==> src/rtl/alu_pkg.sv <==
// alu_pkg: shared op codes, FSM states and op classification for the sequential ALU
package alu_pkg;
   typedef enum logic [3:0] {
      OP_AND  = 4'b0000,
      OP_OR   = 4'b0010,
      OP_XOR  = 4'b0100,
      OP_ADD  = 4'b0110,
      OP_SUB  = 4'b0111,
      OP_SRL  = 4'b1000,
      OP_SRA  = 4'b1001,
      OP_SLL  = 4'b1010,
      OP_SLT  = 4'b1101,
      OP_SLTU = 4'b1111
   } alu_op_t;
   typedef enum logic [1:0] {IDLE, SHIFT, DONE} state_t;
   function automatic logic is_shift(input logic [3:0] op);
      return op == OP_SLL || op == OP_SRL || op == OP_SRA;
   endfunction
endpackage

==> src/rtl/alu_seq_exec_if.sv <==
// alu_seq_exec_if: operand/result handshake bundle between decoder, ALU and consumer
interface alu_seq_exec_if #(parameter int WIDTH = 32);
   logic             flush;
   logic             in_valid;
   logic             in_ready;
   logic [3:0]       op;
   logic [WIDTH-1:0] a;
   logic [WIDTH-1:0] b;
   logic             out_valid;
   logic             out_ready;
   logic [WIDTH-1:0] result;
   logic             zero;
   logic             illegal;
   modport master (output flush, in_valid, op, a, b, out_ready,
                   input  in_ready, out_valid, result, zero, illegal);
   modport slave  (input  flush, in_valid, op, a, b, out_ready,
                   output in_ready, out_valid, result, zero, illegal);
endinterface

==> src/rtl/alu_seq_shifter.sv <==
// alu_seq_shifter: one-bit-per-cycle shifter; ALU_SEQ_FAST_SHIFT_EN swaps in a barrel shifter
module alu_seq_shifter import alu_pkg::*; #(
   parameter int WIDTH = 32,
   localparam int SHAMT_W = $clog2(WIDTH)
) (
`ifdef ALU_SEQ_FAST_SHIFT_EN
   input  logic [3:0]         op,
   input  logic [WIDTH-1:0]   a,
   input  logic [SHAMT_W-1:0] shamt,
   output logic [WIDTH-1:0]   y
`else
   input  logic               clk,
   input  logic               rst,
   input  logic               flush,
   input  logic               load,
   input  logic [3:0]         op,
   input  logic [WIDTH-1:0]   a,
   input  logic [SHAMT_W-1:0] shamt,
   output logic [WIDTH-1:0]   y,
   output logic               last
`endif
);
`ifdef ALU_SEQ_FAST_SHIFT_EN
   logic signed [WIDTH-1:0] sra_y;
   assign sra_y = $signed(a) >>> shamt;
   assign y = op == OP_SLL ? a << shamt : op == OP_SRA ? sra_y : a >> shamt;
`else
   logic [WIDTH-1:0]   sr;
   logic [SHAMT_W-1:0] cnt;
   logic               left, arith;
   always_ff @(posedge clk or posedge rst) begin
      if (rst) begin
         sr    <= '0;
         cnt   <= '0;
         left  <= 1'b0;
         arith <= 1'b0;
      end else if (flush) begin
         cnt <= '0;
      end else if (load) begin
         sr    <= a;
         cnt   <= shamt;
         left  <= op == OP_SLL;
         arith <= op == OP_SRA;
      end else if (cnt != '0) begin
         sr  <= y;
         cnt <= cnt - SHAMT_W'(1);
      end
   end
   // y is the register shifted by one more bit; the top captures it on the final step
   assign y    = left ? {sr[WIDTH-2:0], 1'b0} : {arith & sr[WIDTH-1], sr[WIDTH-1:1]};
   assign last = cnt == SHAMT_W'(1);
`endif
endmodule

==> src/rtl/alu_seq_exec.sv <==
// alu_seq_exec: execute-stage ALU with valid/ready on both sides and iterative shifts
// Define ALU_SEQ_FAST_SHIFT_EN to make shifts single-cycle via a barrel shifter.
module alu_seq_exec import alu_pkg::*; #(
   parameter int WIDTH = 32
) (
   input logic           clk,
   input logic           rst,
   alu_seq_exec_if.slave bus
);
   localparam int SHAMT_W = $clog2(WIDTH);
   state_t             state, state_n;
   logic [WIDTH-1:0]   alu_y, sh_y, sh_now, result;
   logic [SHAMT_W-1:0] shamt;
   logic               ill, illegal, acc;
   assign shamt = bus.b[SHAMT_W-1:0];
`ifdef ALU_SEQ_FAST_SHIFT_EN
   alu_seq_shifter #(.WIDTH(WIDTH)) u_shift (.op(bus.op), .a(bus.a), .shamt, .y(sh_y));
   assign sh_now = sh_y;
`else
   logic load, fin, last;
   alu_seq_shifter #(.WIDTH(WIDTH)) u_shift (
      .clk, .rst, .flush(bus.flush), .load, .op(bus.op), .a(bus.a), .shamt, .y(sh_y), .last
   );
   // only a zero-amount shift reaches the single-cycle path
   assign sh_now = bus.a;
`endif
   always_comb begin
      alu_y = '0;
      ill   = 1'b0;
      case (bus.op)
         OP_AND:                 alu_y = bus.a & bus.b;
         OP_OR:                  alu_y = bus.a | bus.b;
         OP_XOR:                 alu_y = bus.a ^ bus.b;
         OP_ADD:                 alu_y = bus.a + bus.b;
         OP_SUB:                 alu_y = bus.a - bus.b;
         OP_SLT:                 alu_y = {{(WIDTH-1){1'b0}}, $signed(bus.a) < $signed(bus.b)};
         OP_SLTU:                alu_y = {{(WIDTH-1){1'b0}}, bus.a < bus.b};
         OP_SLL, OP_SRL, OP_SRA: alu_y = sh_now;
         default:                ill   = 1'b1;
      endcase
   end
   always_comb begin
      acc     = 1'b0;
`ifndef ALU_SEQ_FAST_SHIFT_EN
      load    = 1'b0;
      fin     = 1'b0;
`endif
      state_n = state;
      if (bus.flush) state_n = IDLE;
      else case (state)
         IDLE: if (bus.in_valid) begin
`ifdef ALU_SEQ_FAST_SHIFT_EN
            acc     = 1'b1;
            state_n = DONE;
`else
            load    = is_shift(bus.op) && shamt != '0;
            acc     = !load;
            state_n = load ? SHIFT : DONE;
`endif
         end
`ifndef ALU_SEQ_FAST_SHIFT_EN
         SHIFT: if (last) begin
            fin     = 1'b1;
            state_n = DONE;
         end
`endif
         DONE:    if (bus.out_ready) state_n = IDLE;
         default: state_n = IDLE;
      endcase
   end
   always_ff @(posedge clk or posedge rst) begin
      if (rst) begin
         state   <= IDLE;
         result  <= '0;
         illegal <= 1'b0;
      end else begin
         state <= state_n;
         if (acc) begin
            result  <= alu_y;
            illegal <= ill;
         end
`ifndef ALU_SEQ_FAST_SHIFT_EN
         else if (load) illegal <= 1'b0;
         else if (fin) result <= sh_y;
`endif
      end
   end
   assign bus.in_ready  = state == IDLE;
   assign bus.out_valid = state == DONE;
   assign bus.result    = result;
   assign bus.zero      = result == '0;
   assign bus.illegal   = illegal;
endmodule
==> src/flat_wrapper.sv <==
// flat-port wrapper written by rule: the top's interface ports become plain ports
module alu_seq_exec_flat import alu_pkg::*;
#(
   parameter int WIDTH = 32
)
  (clk, rst, bus_flush, bus_in_valid, bus_op, bus_a, bus_b, bus_out_ready, bus_in_ready, bus_out_valid, bus_result, bus_zero, bus_illegal);
  alu_seq_exec_if #(.WIDTH(WIDTH)) bus_i ();
  input logic clk;
  input logic rst;
  input wire logic [$bits(bus_i.flush)-1:0] bus_flush;
  input wire logic [$bits(bus_i.in_valid)-1:0] bus_in_valid;
  input wire logic [$bits(bus_i.op)-1:0] bus_op;
  input wire logic [$bits(bus_i.a)-1:0] bus_a;
  input wire logic [$bits(bus_i.b)-1:0] bus_b;
  input wire logic [$bits(bus_i.out_ready)-1:0] bus_out_ready;
  output wire logic [$bits(bus_i.in_ready)-1:0] bus_in_ready;
  output wire logic [$bits(bus_i.out_valid)-1:0] bus_out_valid;
  output wire logic [$bits(bus_i.result)-1:0] bus_result;
  output wire logic [$bits(bus_i.zero)-1:0] bus_zero;
  output wire logic [$bits(bus_i.illegal)-1:0] bus_illegal;
  assign bus_i.flush = bus_flush;
  assign bus_i.in_valid = bus_in_valid;
  assign bus_i.op = bus_op;
  assign bus_i.a = bus_a;
  assign bus_i.b = bus_b;
  assign bus_i.out_ready = bus_out_ready;
  assign bus_in_ready = bus_i.in_ready;
  assign bus_out_valid = bus_i.out_valid;
  assign bus_result = bus_i.result;
  assign bus_zero = bus_i.zero;
  assign bus_illegal = bus_i.illegal;
  alu_seq_exec #(.WIDTH(WIDTH)) u_core (.clk(clk), .rst(rst), .bus(bus_i));
endmodule
==> config.mk <==
export PLATFORM = ihp-sg13g2
export DESIGN_NAME = alu_seq_exec_flat
export DESIGN_NICKNAME = d
export VERILOG_FILES = /design/src/rtl/alu_pkg.sv /design/src/rtl/alu_seq_exec_if.sv /design/src/rtl/alu_seq_shifter.sv /design/src/rtl/alu_seq_exec.sv /design/src/flat_wrapper.sv
export SDC_FILE = /design/constraint.sdc
export NUM_CORES = 1
export LEC_CHECK = 0
export BUFFER_PORTS_ARGS = -buffer_cell sg13g2_buf_2
export CORE_AREA = 25 25 186 189
export CTS_CLUSTER_DIAMETER = 40
export DETAILED_ROUTE_END_ITERATION = 7
export DIE_AREA = 0 0 211 214
export PLACE_DENSITY = 0.81
export SLEW_MARGIN = 20
export SYNTH_ARGS = -nofsm -noshare
export SYNTH_HDL_FRONTEND = slang
export SYNTH_SLANG_ARGS = --single-unit
==> constraint.sdc <==
create_clock -name clk -period 6.6 [get_ports clk]
set_clock_uncertainty 0.15 [all_clocks]
set_input_delay 1.32 -clock clk [delete_from_list [all_inputs] [get_ports clk]]
set_output_delay 1.32 -clock clk [all_outputs]
set_load 0.05 [all_outputs]
==> results of run 1 <==
==> worst max-delay path by stage <==
stage / cells after the start / slack [ns] / endpoint / startpoint
2_1_floorplan: 15 / 3.12 / u_core.bus.result[31] / bus_a[0]
3_3_place_gp: 14 / 2.51 / u_core.bus.result[31] / bus_a[0]
3_5_place_dp: 14 / 2.44 / u_core.bus.result[31] / bus_a[0]
4_1_cts: 14 / 2.75 / u_core.bus.result[31] / bus_a[0]
5_1_grt: 14 / 2.49 / u_core.bus.result[30] / bus_a[0]
6_report: 14 / 2.66 / u_core.bus.result[31] / bus_a[0]
==> logic make-up after synthesis <==
| family | after synthesis | synth area share |
|---|---|---|
| DFF | 74 | 0.2369 |
| buffers and inverters | 176 | 0.09223 |
| muxes | 41 | 0.04861 |
| and+or+nand+nor | 489 | 0.2677 |
| AOI/OAI and AO/OA | 458 | 0.2968 |
| xor gates and xnor gates | 61 | 0.05785 |
==> through the flow <==
step,instances,util,worst slack (ns),cell area (um2)
2_1_floorplan,1299,-,3.124,15310
3_3_place_gp,1398,0.6141,2.515,16000
3_5_place_dp,1398,0.6141,2.438,16000
4_1_cts,1421,0.6441,2.747,16780
5_1_grt,1421,0.6441,2.491,16780
6_report,1421,0.6441,2.664,16780
==> tightest hold or removal path, delay by kind of cell (launching register included) <==
family / cells / cell delay (ns)
flip-flops: 1 / 0.19
AO/OA/AOI/OAI: 1 / 0.04
AND/OR/NAND/NOR: 1 / 0.04
==> layout make-up <==
type	count	area share
multi-input cells	1049	0.6119
flip-flops and latches	74	0.2160
repair buffers	228	0.1103
clock buffers	17	0.04465
inverters	47	0.01524
clock inverters	6	0.001946
==> state kept, by name (all words and copies together) (netlist names) <==
register	flops
u_core.bus.result	32
u_core.u_shift.sr	32
u_core.u_shift.cnt	5
u_core.state	2
u_core.bus.illegal	1
u_core.u_shift.arith	1
u_core.u_shift.left	1
==> power by group through the flow <==
stage,Clock [uW],Combinational [uW],Sequential [uW]
2_1_floorplan,0,390,921
3_3_place_gp,0,619,858
3_5_place_dp,0,633,859
4_1_cts,520,637,857
5_1_grt,541,701,867
6_report,517,647,858
==> per-layer routing <==
layer / routed length, um / part of all wire / vias up / global-route usage
Metal1: - / - / 4836 / -
Metal2: 18460 / 0.45 / 4587 / 0.2827
Metal3: 19310 / 0.47 / 537 / 0.1963
Metal4: 2991 / 0.073 / 26 / 0.001866
Metal5: 242 / 0.0059 / - / 0.0006127
==> cell usage after synthesis (32+ instances only) <==
| cell | number | area share |
|---|---|---|
| a21o_1 | 32 | 0.027 |
| mux2_1 | 41 | 0.049 |
| inv_1 | 47 | 0.017 |
| xnor2_1 | 46 | 0.044 |
| nand2_1 | 143 | 0.068 |
| nor2_1 | 118 | 0.056 |
| nand3_1 | 46 | 0.027 |
| a221oi_1 | 37 | 0.035 |
| nand2b_1 | 39 | 0.023 |
| o21ai_1 | 213 | 0.13 |
| nor2b_1 | 40 | 0.024 |
| dfrbpq_1 | 74 | 0.24 |
| a22oi_1 | 39 | 0.028 |
| buf_1 | 99 | 0.047 |
| a21oi_1 | 137 | 0.081 |
==> flow_summary.ini, run 1 <==
[status]
status = finished with violations
failed_checks = max-fanout violations

[setup_path]
r2r_setup_slack_ns = 4.40
arrival_ns = 3.96
crit_path_start_kind = input pin
crit_fanout = 8
r2r_cells = 12
required_ns = 6.62
slowest_delay_ns = 0.49
crit_family = compound AO/OA/AOI/OAI gates
crit_path_end_kind = flip-flop
cp_num_buf_inv = 1
critPathKind = in -> reg
worstReg2RegEnd = u_core.bus.result[16]
crit_slowest_cell = a221oi_1
regToRegStartpoint = u_core.state[0]
timing.critical_path.cells = buf_2 -> nand2b_1 -> o21ai_1 -> a221oi_1 -> or4_1 -> a221oi_1 -> o21ai_1 -> nand3_1 -> a221oi_1 -> nor3_1 -> o21ai_1 -> a22oi_1 -> mux2_1 -> nand3_1

[power_and_ir_drop]
p_sw_uw = 638.1
power_uw = 2022
seq_power_share = 0.424
combPwrFrac = 0.320
p_per_area_nw_per_um2 = 120.5
p_sw_frac = 0.3156
vdd_drop_max_mv = 3.111
clock_power_share = 0.255
p_leak_uw = 0.6599
p_int_uw = 1383

[routing]
wl_per_cell_um = 28.86
drt_first_pass_iters = 5
ant_nets = 0
routed_wl_um = 41010
routed-via-count = 9986
drc = 0
drt_iter0_drc = 916
drt-vias-per-instance = 7.027

[synthesis]
ys.flop_type = dfrbpq_1
synth_seq_area_share = 0.2369
netlist_area_um2 = 15310
syn_area_per_cell_um2 = 11.78
yosysUniqueCellTypes = 33
syn_inst = 1299
ys_warn_count = 1
synth_nets = 1372
synth_seq_cells = 74

[floorplanning]
taps = 0
core_area_um2 = 26060
die_w_um = 211
die_h_um = 214
dieArea_um2 = 45150
fp-row-count = 43
ioPinCount = 109
start_util = 0.5874

[clocking]
cts_inserted_buffers = 17
cts_setup_buffers = 0
clk_pin_slew_ns = 0.03
ctsResizeCount = 0
cts_tree = done
hold_buffers = 0
ctsRootBufferMaster = buf_8
worstSkewPairLatency_ns = 0.30
cts_sinks = 74
htreeDepth = 4
cts_buffer_depth = 2

[timing]
final_hold_viol_count = 0
setup_tns_ns = 0
drv_slew = 0
worst_pin_slew_ns = 0.5814
rsz0062_at_grt = false
setup_viol = 0
post-route-period-util = 0.5963
relSlewSlack = 0.7681
hold_slack_ns = 0.1474
fmax_ghz = 0.2541
drv_fanout = 1
min_period_ns = 3.936

[finish]
layout_commonest_cell = o21ai_1
antenna_cells = 0
nets = 1490
nFillCells = 1468
multi_input_area_um2 = 10270
syn_to_final_growth_pct = 9.649
seq_area_um2 = 3625
final_cell_mix = o21ai_1 (213), nand2_1 (143), a21oi_1 (137)
layout-drive-gt1-share = 0.09078

[min_path]
holdPathEnd = u_core.bus.result[10]
min_path_cells = 2
hp-start = u_core.bus.result[10]
hp-class = reg -> reg

[run]
cap_viol_max_count = 0

[global_route]
grt.overflow.total = 0
grt_pass1_wl_um = 61910
grt_max_degree = 17
grt_usage = 0.1180
grt_pass1_vias = 9276
antenna_found_initial = 0

[place]
portBuffers = 108
place.gp.congestion = 0.5350
dp_hpwl_um = 33420
(Power assumes the default switching activity.)
==> run 2: changes to the inputs <==
CORE_AREA = 25 25 192 195   (was 25 25 186 189)
DIE_AREA = 0 0 217 220   (was 0 0 211 214)
PLACE_DENSITY = 0.79   (was 0.81)
clock period = 3.55 ns   (was 6.6 ns; I/O delays follow)
==> run 2 against run 1 <==
The flow still finishes with violations (max-fanout violations). Clock power increased by 85%. Combinational power grew 87%. First-iteration DRC count down 14%. Die area rose by 5.7%. Cell count is 0.56% higher. Wire length fell by 0.66%. Sequential power rose by 85%.
==> flow_summary.ini, run 2 (synthesis gave the netlist of run 1 again) <==
[status]
status = finished with violations
failed_checks = max-fanout violations

[setup_path]
cpMostUsedCell = o21ai_1
crit_fanout = 8
crit_family = compound AO/OA/AOI/OAI gates
path_depth = 14
slowest_delay_ns = 0.31
r2r_setup_slack_ns = 1.62
crit_path_end_kind = flip-flop
critPathKind = in -> reg
arrival_ns = 3.02
required_ns = 3.57
timing.critical_path.cells = buf_2 -> a22oi_1 -> and2_1 -> o21ai_1 -> nand4_1 -> a21o_1 -> a221oi_1 -> o21ai_1 -> o21ai_1 -> o21ai_1 -> o21ai_1 -> a21o_1 -> a21o_1 -> nand3_1
crit_path_start_kind = input pin
cp_num_buf_inv = 1
crit_slowest_cell = nand4_1
r2r_cells = 10

[global_route]
grt.overflow.total = 0
grt_pass1_wl_um = 62740
grt_max_degree = 17
grt_pass1_vias = 9443
grt_usage = 0.1113
antenna_found_initial = 0

[timing]
drv_slew = 0
setup_tns_ns = 0
final_hold_viol_count = 0
fmax_ghz = 0.3328
rsz0062_at_grt = false
fin_ws_ns = 0.5450
drv_fanout = 1
min_period_ns = 3.005
post-route-period-util = 0.8465
worst_pin_slew_ns = 0.5057
relSlewSlack = 0.7983
setup_viol = 0

[clocking]
cts_sinks = 74
hold_buffers = 0
htreeDepth = 4
ctsRootBufferMaster = buf_8
cts_setup_buffers = 0
cts_inserted_buffers = 17
clk_pin_slew_ns = 0.03
cts_buffer_depth = 2
ctsResizeCount = 0
worstSkewPairLatency_ns = 0.30
cts_tree = done

[run]
cap_viol_max_count = 0

[floorplanning]
core_area_um2 = 27700
start_util = 0.5525
fp-row-count = 44
taps = 0
ioPinCount = 109
die_h_um = 220
dieArea_um2 = 47740
die_w_um = 217

[finish]
layout-drive-gt1-share = 0.09237
final_cell_mix = o21ai_1 (213), nand2_1 (143), a21oi_1 (137)
design_area_um2 = 16850
largest_registers = u_core.bus.result (32), u_core.u_shift.sr (32), u_core.u_shift.cnt (5)
nets = 1498
layout_commonest_cell = o21ai_1
syn_to_final_growth_pct = 10.06
antenna_cells = 0

[place]
place.gp.congestion = 0.5346
dpl_worst_slack_ns = 0.2914
dp_hpwl_um = 33480
portBuffers = 108
placed_cell_area_um2 = 16060

[power_and_ir_drop]
p_per_area_nw_per_um2 = 223.0
p_leak_uw = 0.7524
vdd_drop_max_mv = 3.750

[routing]
drt_iter0_drc = 792
drt-vias-per-instance = 6.904
drc = 0
routed-via-count = 9866
wl_per_cell_um = 28.51
routed_wl_um = 40740
ant_nets = 0
drt_first_pass_iters = 5

[min_path]
min_path_cells = 2
hp-class = reg -> reg
## run 2: cell count changes in the layout (fill, tap and decap cells not counted), sizes merged
cell	before	now
buf	245	253
## run 2: power breakdown
group	total, uW	internal [uW]	switching [uW]
registers	1590	1460	132
clock network	954	678	276
logic	1210	439	772
## run 2: per-stage QoR
stage	util	cells	power, uW	hold slack, ns
6_report	0.6081	1429	3756	0.1320
5_1_grt	0.6081	1429	3914	0.1497
4_1_cts	0.6081	1429	3745	0.1377
3_5_place_dp	0.5799	1406	2778	0.1274
3_3_place_gp	0.5799	1406	2749	0.1221
2_1_floorplan	-	1299	2438	0.1126
## run 2: final cells by class
| class | instances | area (um2) |
|---|---|---|
| inverter | 47 | 255.8 |
| multi-input combinational | 1049 | 10270 |
| clock inverter | 6 | 32.66 |
| clock buffer | 17 | 749.3 |
| sequential | 74 | 3625 |
| fill | 1634 | 10860 |
| timing repair buffer | 236 | 1914 |
## run 2: layer usage
| metal | track usage | wire length (um) | up-vias |
|---|---|---|---|
| Metal5 | 0.0001443 | 86 | - |
| Metal2 | 0.2633 | 18410 | 4518 |
| Metal4 | 0.002492 | 2876 | 14 |
| Metal3 | 0.1877 | 19360 | 479 |
| Metal1 | - | - | 4855 |
## run 2: worst paths after layout
| check | start | to |
|---|---|---|
| max | bus_b[1] | u_core.bus.result[31] |
| min in group asynchronous | rst | u_core.state[1] |
| max reg2reg | u_core.state[0] | u_core.bus.result[31] |
| min | u_core.u_shift.arith | u_core.u_shift.arith |
| max in group asynchronous | rst | u_core.bus.result[0] |
| min reg2reg | u_core.u_shift.arith | u_core.u_shift.arith |
## run 2: worst register-to-register path, stage by stage (launching register included)
cell and delay (ns):
dfrbpq_1 0.21, nor2b_1 0.12, nand2_1 0.14, nor2_1 0.27
buf_1 0.22, buf_1 0.20, a21oi_1 0.11, nor2_1 0.11
nand3_1 0.11, mux2_1 0.13, nand3_1 0.04
==> run 3: changes to the inputs <==
clock period = 2.5 ns   (was 3.55 ns; I/O delays follow)
==> run 3 against run 2 <==
The run ends with max-fanout violations, negative setup slack unresolved. Critical path type unchanged. Largest cell class unchanged. Final area up 11%. Register-to-register slack worse by 0.90 ns. Critical path depth up 3. Largest power group unchanged. Core utilization up 7.0 points. Critical endpoint is now u_core.bus.result[0]. Non-clock buffer count up 229. Cell count up 16%. Highest routed layer unchanged.
==> flow_summary.ini, run 3 (synthesis gave the netlist of run 1 again) <==
[finish]
nFillCells = 1492
largest_registers = u_core.bus.result (32), u_core.u_shift.sr (32), u_core.u_shift.cnt (5)
utilization = 0.6780
design_area_um2 = 18780
antenna_cells = 0
layout-drive-gt1-share = 0.1086
layout_commonest_cell = buf_1
syn_to_final_growth_pct = 22.70
nets = 1727
final_cell_mix = buf_1 (321), o21ai_1 (213), nand2_1 (140)

[timing]
setup_viol = 2
setup_tns_ns = -0.03409
post-route-period-util = 1.009
min_period_ns = 2.522
drv_fanout = 1
hold_slack_ns = 0.1354
worst_pin_slew_ns = 0.5336
fin_ws_ns = -0.02191
relSlewSlack = 0.7872
fmax_ghz = 0.3965
final_hold_viol_count = 0
drv_slew = 0
rsz0062_at_grt = true

[setup_path]
regToRegStartpoint = u_core.u_shift.cnt[0]
crit_path_end_kind = flip-flop
crit_path_start_kind = input pin
r2r_setup_slack_ns = 0.72
arrival_ns = 2.54
critPathKind = in -> reg
required_ns = 2.52
r2r_cells = 8
startpoint = bus_a[1]
crit_fanout = 3
worstReg2RegEnd = u_core.bus.result[26]
critPathCapture = u_core.bus.result[0]

[floorplanning]
ioPinCount = 109
taps = 0
dieArea_um2 = 47740
die_h_um = 220
core_area_um2 = 27700
fp-row-count = 44
start_util = 0.5525
die_w_um = 217

[status]
failed_checks = max-fanout violations, negative setup slack
status = finished with violations

[clocking]
cts_tree = done
ctsRootBufferMaster = buf_8
hold_buffers = 0
htreeDepth = 4
cts_buffer_depth = 2
cts_inserted_buffers = 17
cts_sinks = 74
worstSkewPairLatency_ns = 0.30
clk_pin_slew_ns = 0.03

[run]
cap_viol_max_count = 0

[global_route]
grt_usage = 0.1156
grt_pass1_vias = 10122
antenna_found_initial = 0
grt_max_degree = 17
grt.overflow.total = 0
grt_pass1_wl_um = 65460

[min_path]
hp-class = reg -> reg

[routing]
metal4_length_um = 4056
wl_per_cell_um = 26.02
routed-via-count = 10755
drc = 0
drt-vias-per-instance = 6.487
metal2_length_um = 19370
ant_nets = 0
drt_iter0_drc = 839
drt_first_pass_iters = 5
metal3_length_um = 19520
routed_wl_um = 43150

[place]
placed_cell_area_um2 = 17540
dp_hpwl_um = 34980
portBuffers = 108
place.gp.congestion = 0.5495

[power_and_ir_drop]
p_leak_uw = 0.6607
p_per_area_nw_per_um2 = 292.0
vdd_drop_max_mv = 3.801
-- run 3: cell types whose count changed in the layout (fill, tap and decap cells not counted), sizes merged --
cell	previous run	this run
buf	253	482
-- run 3: timing repair --
| item | 4_1_cts | 5_1_grt |
|---|---|---|
| setup buffers | 0 | 38 |
| gates resized for setup | 0 | 30 |
| endpoints found under the setup margin | 0 | 16 |
-- run 3: how the worst min path moves through the flow --
| stage | startpoint | cells past startpoint | to |
|---|---|---|---|
| floorplan | u_core.u_shift.arith | 2 | u_core.u_shift.arith |
| global placement | u_core.u_shift.arith | 2 | u_core.u_shift.arith |
| detailed placement | u_core.u_shift.arith | 2 | u_core.u_shift.arith |
| CTS | u_core.u_shift.arith | 2 | u_core.u_shift.arith |
| global route | u_core.u_shift.arith | 2 | u_core.u_shift.arith |
| finish | u_core.u_shift.arith | 2 | u_core.u_shift.arith |
-- run 3: where the power goes --
| part | internal [uW] | switching (uW) | total (uW) |
|---|---|---|---|
| clock network | 964 | 395 | 1360 |
| logic | 726 | 1140 | 1870 |
| registers | 2070 | 186 | 2260 |
-- run 3: per-stage QoR --
stage / std cells / setup slack (ns) / total power [uW]
global route: 1658 / -0.1414 / 5727
CTS: 1623 / 0.02744 / 5421
finish: 1658 / -0.02191 / 5485
detailed placement: 1600 / -0.2684 / 4041
floorplan: 1299 / -0.1122 / 3464
global placement: 1600 / -0.2132 / 3992
-- run 3: cell type report --
cell class / instances / area (um2) / area share
timing repair buffer: 465 / 3770 / 0.2008
sequential: 74 / 3625 / 0.1930
clock buffer: 17 / 749.3 / 0.03990
inverter: 47 / 255.8 / 0.01362
multi-input combinational: 1049 / 10350 / 0.5510
clock inverter: 6 / 32.66 / 0.001739
-- run 3: worst max-delay path: stages --
cell,delay (ns)
buf_16,0.05
nor2b_2,0.10
o21ai_1,0.09
a221oi_1,0.18
or4_1,0.15
a221oi_1,0.09
buf_2,0.12
o21ai_1,0.13
nand3_1,0.16
a221oi_1,0.17
buf_2,0.13
o21ai_1,0.07
o21ai_1,0.15
a22oi_1,0.19
buf_1,0.12
nand4_1,0.04
nand3_1,0.09
-- run 3: metal layers --
layer   vias up  part of all wire  track usage
Metal4       27             0.094     0.009507
Metal2     4769              0.45       0.2765
Metal5        -            0.0048            0
Metal3      633              0.45       0.1874
Metal1     5326                 -            -
